--- config.mk ---
export PLATFORM = asap7
export DESIGN_NAME = switch_bounce_emulator
export DESIGN_NICKNAME = d
export VERILOG_FILES = /design/src/rtl/switch_bounce_emulator_pkg.sv /design/src/rtl/switch_bounce_emulator_lfsr.sv /design/src/rtl/switch_bounce_emulator.sv
export SDC_FILE = /design/constraint.sdc
export NUM_CORES = 1
export LEC_CHECK = 0
export BUFFER_PORTS_ARGS = -buffer_cell BUFx2_ASAP7_75t_R
export CELL_PAD_IN_SITES_DETAIL_PLACEMENT = 0
export CELL_PAD_IN_SITES_GLOBAL_PLACEMENT = 1
export CORE_ASPECT_RATIO = 0.9
export CORE_MARGIN = 2.5
export CORE_UTILIZATION = 30
export CORNER = WC
export CTS_CLUSTER_DIAMETER = 8
export DETAILED_ROUTE_END_ITERATION = 10
export PLACE_DENSITY = 0.68
export SLEW_MARGIN = 20
export SYNTH_ARGS = -nofsm -noshare
export SYNTH_HDL_FRONTEND = slang
export SYNTH_SLANG_ARGS = --single-unit
--- constraint.sdc ---
# times in ps, capacitances in fF
create_clock -name clk -period 465 [get_ports clk]
set_clock_uncertainty 15 [all_clocks]
set_input_delay 23.25 -clock clk [delete_from_list [all_inputs] [get_ports clk]]
set_output_delay 23.25 -clock clk [all_outputs]
set_load 2 [all_outputs]
--- src/rtl/switch_bounce_emulator_pkg.sv ---
// Shared types and constants for the switch bounce emulator.
package sw_emu_pkg;

  typedef enum logic [1:0] {
    S_LOW         = 2'd0,
    S_BOUNCE_RISE = 2'd1,
    S_HIGH        = 2'd2,
    S_BOUNCE_FALL = 2'd3
  } sw_emu_state_t;

  localparam logic [15:0] LFSR_TAPS         = 16'hB400;
  localparam logic [15:0] LFSR_SEED_DEFAULT = 16'hACE1;

  // Right-shifting Galois step; feedback enters at the tap mask when bit 0 falls out.
  function automatic logic [15:0] lfsr_next(input logic [15:0] q);
    return q[0] ? ((q >> 1) ^ LFSR_TAPS) : (q >> 1);
  endfunction

endpackage

--- src/rtl/switch_bounce_emulator_lfsr.sv ---
// 16-bit Galois LFSR driving the bounce segment lengths.
// A zero seed would lock the register at zero, so it is replaced by 16'h0001.
module sw_emu_lfsr
  import sw_emu_pkg::*;
(
  input  logic        clk,
  input  logic        rst,
  input  logic [15:0] seed,
  output logic [15:0] q
);

  always_ff @(posedge clk) begin
    if (rst) q <= (seed == 16'h0000) ? 16'h0001 : seed;
    else     q <= lfsr_next(q);
  end

endmodule

--- src/rtl/switch_bounce_emulator.sv ---
// Mechanical switch emulator: turns a clean request level into a pseudo-random
// glitch burst of BOUNCE_WINDOW cycles followed by a stable level. Optional
// transition counter output glitch_cnt is enabled by `define SW_EMU_STATS_EN.
//
//   state         | meaning
//   S_LOW         | stable low, waiting for press_req=1
//   S_BOUNCE_RISE | bouncing, settles high
//   S_HIGH        | stable high, waiting for press_req=0
//   S_BOUNCE_FALL | bouncing, settles low
module switch_bounce_emulator
  import sw_emu_pkg::*;
#(
  parameter int          BOUNCE_WINDOW = 500000,
  parameter int          GLITCH_W      = 12,
  parameter logic [15:0] LFSR_SEED     = LFSR_SEED_DEFAULT
) (
  input  logic        clk,
  input  logic        rst,
  input  logic        press_req,
  output logic        sw_out,
  output logic        busy,
  output logic        settled
`ifdef SW_EMU_STATS_EN
  ,
  output logic [15:0] glitch_cnt
`endif
);

  localparam int WIN_W = $clog2(BOUNCE_WINDOW);

  sw_emu_state_t       state_q, state_d;
  logic                sw_d, busy_d, settled_d;
  logic [WIN_W-1:0]    win_q, win_d;
  logic [GLITCH_W-1:0] seg_q, seg_d;
  logic [15:0]         lfsr_q;
  logic                final_lvl;
  logic                unused_lfsr_bits;

  sw_emu_lfsr u_lfsr (
    .clk  (clk),
    .rst  (rst),
    .seed (LFSR_SEED),
    .q    (lfsr_q)
  );

  assign unused_lfsr_bits = ^lfsr_q;
  assign final_lvl        = (state_q == S_BOUNCE_RISE);

  always_comb begin
    state_d   = state_q;
    sw_d      = sw_out;
    busy_d    = busy;
    settled_d = 1'b0;
    win_d     = win_q;
    seg_d     = seg_q;
    case (state_q)
      S_LOW, S_HIGH: begin
        // Entry drives the new level immediately: the early edge of the burst.
        if (press_req != (state_q == S_HIGH)) begin
          state_d = (state_q == S_LOW) ? S_BOUNCE_RISE : S_BOUNCE_FALL;
          sw_d    = press_req;
          busy_d  = 1'b1;
          win_d   = WIN_W'(BOUNCE_WINDOW - 1);
          seg_d   = lfsr_q[GLITCH_W-1:0];
        end
      end
      default: begin
        // Window expiry has priority over a coinciding segment expiry.
        if (win_q == '0) begin
          state_d   = final_lvl ? S_HIGH : S_LOW;
          sw_d      = final_lvl;
          busy_d    = 1'b0;
          settled_d = 1'b1;
        end else begin
          win_d = win_q - WIN_W'(1);
          if (seg_q == '0) begin
            sw_d  = ~sw_out;
            seg_d = lfsr_q[GLITCH_W-1:0];
          end else begin
            seg_d = seg_q - GLITCH_W'(1);
          end
        end
      end
    endcase
  end

  always_ff @(posedge clk) begin
    if (rst) begin
      state_q <= S_LOW;
      sw_out  <= 1'b0;
      busy    <= 1'b0;
      settled <= 1'b0;
      win_q   <= '0;
      seg_q   <= '0;
    end else begin
      state_q <= state_d;
      sw_out  <= sw_d;
      busy    <= busy_d;
      settled <= settled_d;
      win_q   <= win_d;
      seg_q   <= seg_d;
    end
  end

`ifdef SW_EMU_STATS_EN
  logic [15:0] gc_d;
  logic        bouncing;

  assign bouncing = (state_q == S_BOUNCE_RISE) || (state_q == S_BOUNCE_FALL);

  always_comb begin
    gc_d = glitch_cnt;
    if (!bouncing && (state_d != state_q))
      gc_d = 16'd1;
    else if (bouncing && (sw_d != sw_out) && (glitch_cnt != 16'hFFFF))
      gc_d = glitch_cnt + 16'd1;
  end

  always_ff @(posedge clk) begin
    if (rst) glitch_cnt <= 16'd0;
    else     glitch_cnt <= gc_d;
  end
`endif

endmodule

==> out/qor.yml <==
worst_setup_path:
  slowest_delay_ps: 100
  crit_slowest_cell: "AND5x1"
  crit_chain: "AND3x1 > AND5x1 > OAI21x1 > OA21x2 > OAI22x1"
  cp_data_required_time_ps: 514
  critPathTopFamily: "simple AND/OR/NAND/NOR gates"
  start_kind: "flop"
  path_class: "reg -> reg"
  worstPathArrival_ps: 495
  crit_buf_inv: 0
  endpoint_kind: "flop"
  cp_max_fo: 9
placement:
  port_buffers: 5
  place_congestion: 0.516
  place_hpwl_um: 464
floorplanning:
  ios: 6
  floorplan.die_area_um2: 259
  start_util_pct: 30.9
  core_um2: 119
  die_w_um: 16.7
  num_rows: 38
  dieHeight_um: 15.5
timing:
  period_share_pct: 95.9
  period_minus_slack_ps: 446
  slew-limit-headroom_pct: 57.8
  slew_violations: 0
  report.final.hold_viol_count: 0
  grt_setup_unrepaired: "no"
  fin_hold_ws_ps: 4.41
  worst_pin_slew_ps: 135
  max_freq_ghz: 2.24
  finalSetupViolations: 0
drt:
  dr.first_iter.drc_count: 25
  avgRoutedWirePerCell_um: 1.77
  routed_wl_um: 658
  postRouteAntennaNets: 0
  drc: 0
  drtPass1Iterations: 2
  vias_per_cell: 6.46
  vias: 2396
cts:
  clock_latency_ps: 87
  cts_tree: "built"
  cts.clk_slew.worst_paths_ps: 46
  h-tree-depth: 2
  cts.sinks: 51
  cts_buffers: 5
  post-cts-setup-buffers: 0
  root_buffer: "BUFx4"
  ctsLongestPathBuffers: 2
logic_synthesis:
  yosys_warnings: 1
  synth_top_area_share_pct: 40.3
  ys_seq_elements: 51
  syn_inst: 264
  synth-async-reset-ratio_pct: 0
  ys.flop_type: "DFFHQNx1"
  yosys.area.top_type: "DFFHQNx1"
  avgSynthCellArea_um2: 0.140
  synthTopCellsByArea: "DFFHQNx1 40%, OA21x2 5.8%, AND2x2 4.7%"
  synth.distinct_cells: 30
  ys_seq_area_share_pct: 40.3
  syn_area_um2: 36.9
  syn_nets: 267
finish:
  fin_nets: 297
  drive_gt1_share_pct: 38.3
  fin_util_pct: 35.3
  nFillCells: 554
  area_growth_pct: 14.2
  num_antenna_cells: 0
pwr:
  p_leak_uw: 0.477
  pwr_density_cell_mw_per_mm2: 7000
  ir_drop_v: 0.00178
min_path:
  min_path_type: "in -> reg"
status:
  status: "finished, final reports clean"
run:
  max_cap_viol_count: 0
global_route:
  grt_pass1_wl_mm: 1.06
  grt-ovfl-total: 0
  grtUsageTotal_pct: 3.10
  grt_pass1_vias: 2197
  grt_max_degree: 18
[report_power, final]
group / internal, uW / total [uW] / switching, uW
clock network: 50.3 / 86.2 / 35.8
registers: 116 / 124 / 7.96
logic: 42.0 / 84.0 / 41.7
[path summary, 6_finish.rpt]
| check | from | end | cells after the start | slack [ps] |
|---|---|---|---|---|
| setup / recovery | win_q[17] | seg_q[3] | 5 | 19 |
| hold / removal | press_req | sw_out | 4 | 4 |
| setup reg to reg | win_q[17] | seg_q[3] | 5 | 19 |
| hold reg to reg | u_lfsr.q[12] | u_lfsr.q[11] | 1 | 53 |
[cells in the final DEF (no fill, tap or decap)]
cell type | synthesis | layout
AOI221x1 | 1 | 1
AO32x1 | 3 | 3
INVx1 | 16 | 16
AND4x1 | 9 | 8
BUFx4 | 0 | 5
OA211x2 | 4 | 4
XOR2x2 | 4 | 4
DFFHQNx1 | 51 | 51
AO221x1 | 3 | 3
AO21x1 | 14 | 14
NAND2x1 | 17 | 17
AOI211x1 | 8 | 8
BUFx3 | 2 | 4
AND2x2 | 20 | 20
INVx6 | 1 | 2
OA21x2 | 21 | 21
AND5x2 | 1 | 1
AND4x2 | 0 | 1
AOI21x1 | 10 | 10
NAND3x1 | 1 | 1
BUFx2 | 11 | 35
AND5x1 | 5 | 5
XNOR2x2 | 10 | 10
OAI21x1 | 4 | 4
AND3x1 | 13 | 13
NOR2x1 | 16 | 16
OAI22x1 | 6 | 6
AO31x2 | 1 | 1
BUFx24 | 0 | 2
OR2x2 | 3 | 3
OR3x1 | 4 | 4
OR4x1 | 2 | 2
[cell type report]
type	instances	area [um^2]	area share, %
Clock inverter	1	0.117	0.277
Tap cell	76	2.22	5.27
Inverter	17	0.816	1.94
Clock buffer	7	1.39	3.29
Multi-Input combinational cell	180	19.8	47.0
Sequential cell	51	14.9	35.3
Timing Repair Buffer	39	2.90	6.90
[synthesized netlist by cell type (all sizes together), types with 4 or more instances]
cell type / n
AND2: 20
AND3: 13
AND4: 9
AND5: 6
AO21: 14
AOI21: 10
AOI211: 8
BUF: 16
DFFHQN: 51
INV: 17
NAND2: 17
NOR2: 16
OA21: 21
OA211: 4
OAI21: 4
OAI22: 6
OR3: 4
XNOR2: 10
XOR2: 4
[worst register-to-register path, delay by kind of cell (launching register included)]
family	cells	stage delay (ps)
simple gates	2	173
compound gates	3	138
flops	1	97
[state kept, by name, indices dropped and copies added (netlist names)]
| register | cells |
|---|---|
| win_q | 19 |
| settled | 1 |
| sw_out | 1 |
| seg_q | 12 |
| u_lfsr.q | 16 |
| state_q | 2 |
[repair_timing]
action	in CTS	in global routing
gates resized for setup	0	1
hold buffers	2	0
setup endpoints to repair	0	1
hold endpoints to repair	2	0
[per-stage QoR]
stage	setup WS (ps)	power [uW]	std cells	TNS, ps	instance area, um^2
final	19.2	295	371	0	42.1
after detailed placement	18.8	212	361	0	40.4
after global routing	5.56	303	371	0	42.1
after floorplan	-2.24	200	264	-2.24	36.9
after global placement	26.4	212	361	0	40.4
after CTS	11.4	296	371	0	42.1
[cell families (layout without fill, tap and decap cells)]
family                 after synthesis  count (layout)  share of synthesized area (%)
AO/OA/AOI/OAI                       75              75                           24.3
XOR/XNOR                            14              14                           6.09
buffers and inverters               33              64                           6.05
flip-flops                          51              51                           40.3
AND/OR/NAND/NOR                     91              91                           23.2
[metal layers]
metal  vias up  routed length [um]  track usage (%)  share of wire [%]
M1         984                   -                -                  -
M2        1338                 299             7.24                 45
M3          65                 319             5.94                 48
M4           9                  22            0.586                3.3
M5           0                  17             1.25                2.6
M6           0                   0                0                  0
M7           -                   0                0                  0
(Power assumes the default switching activity.)
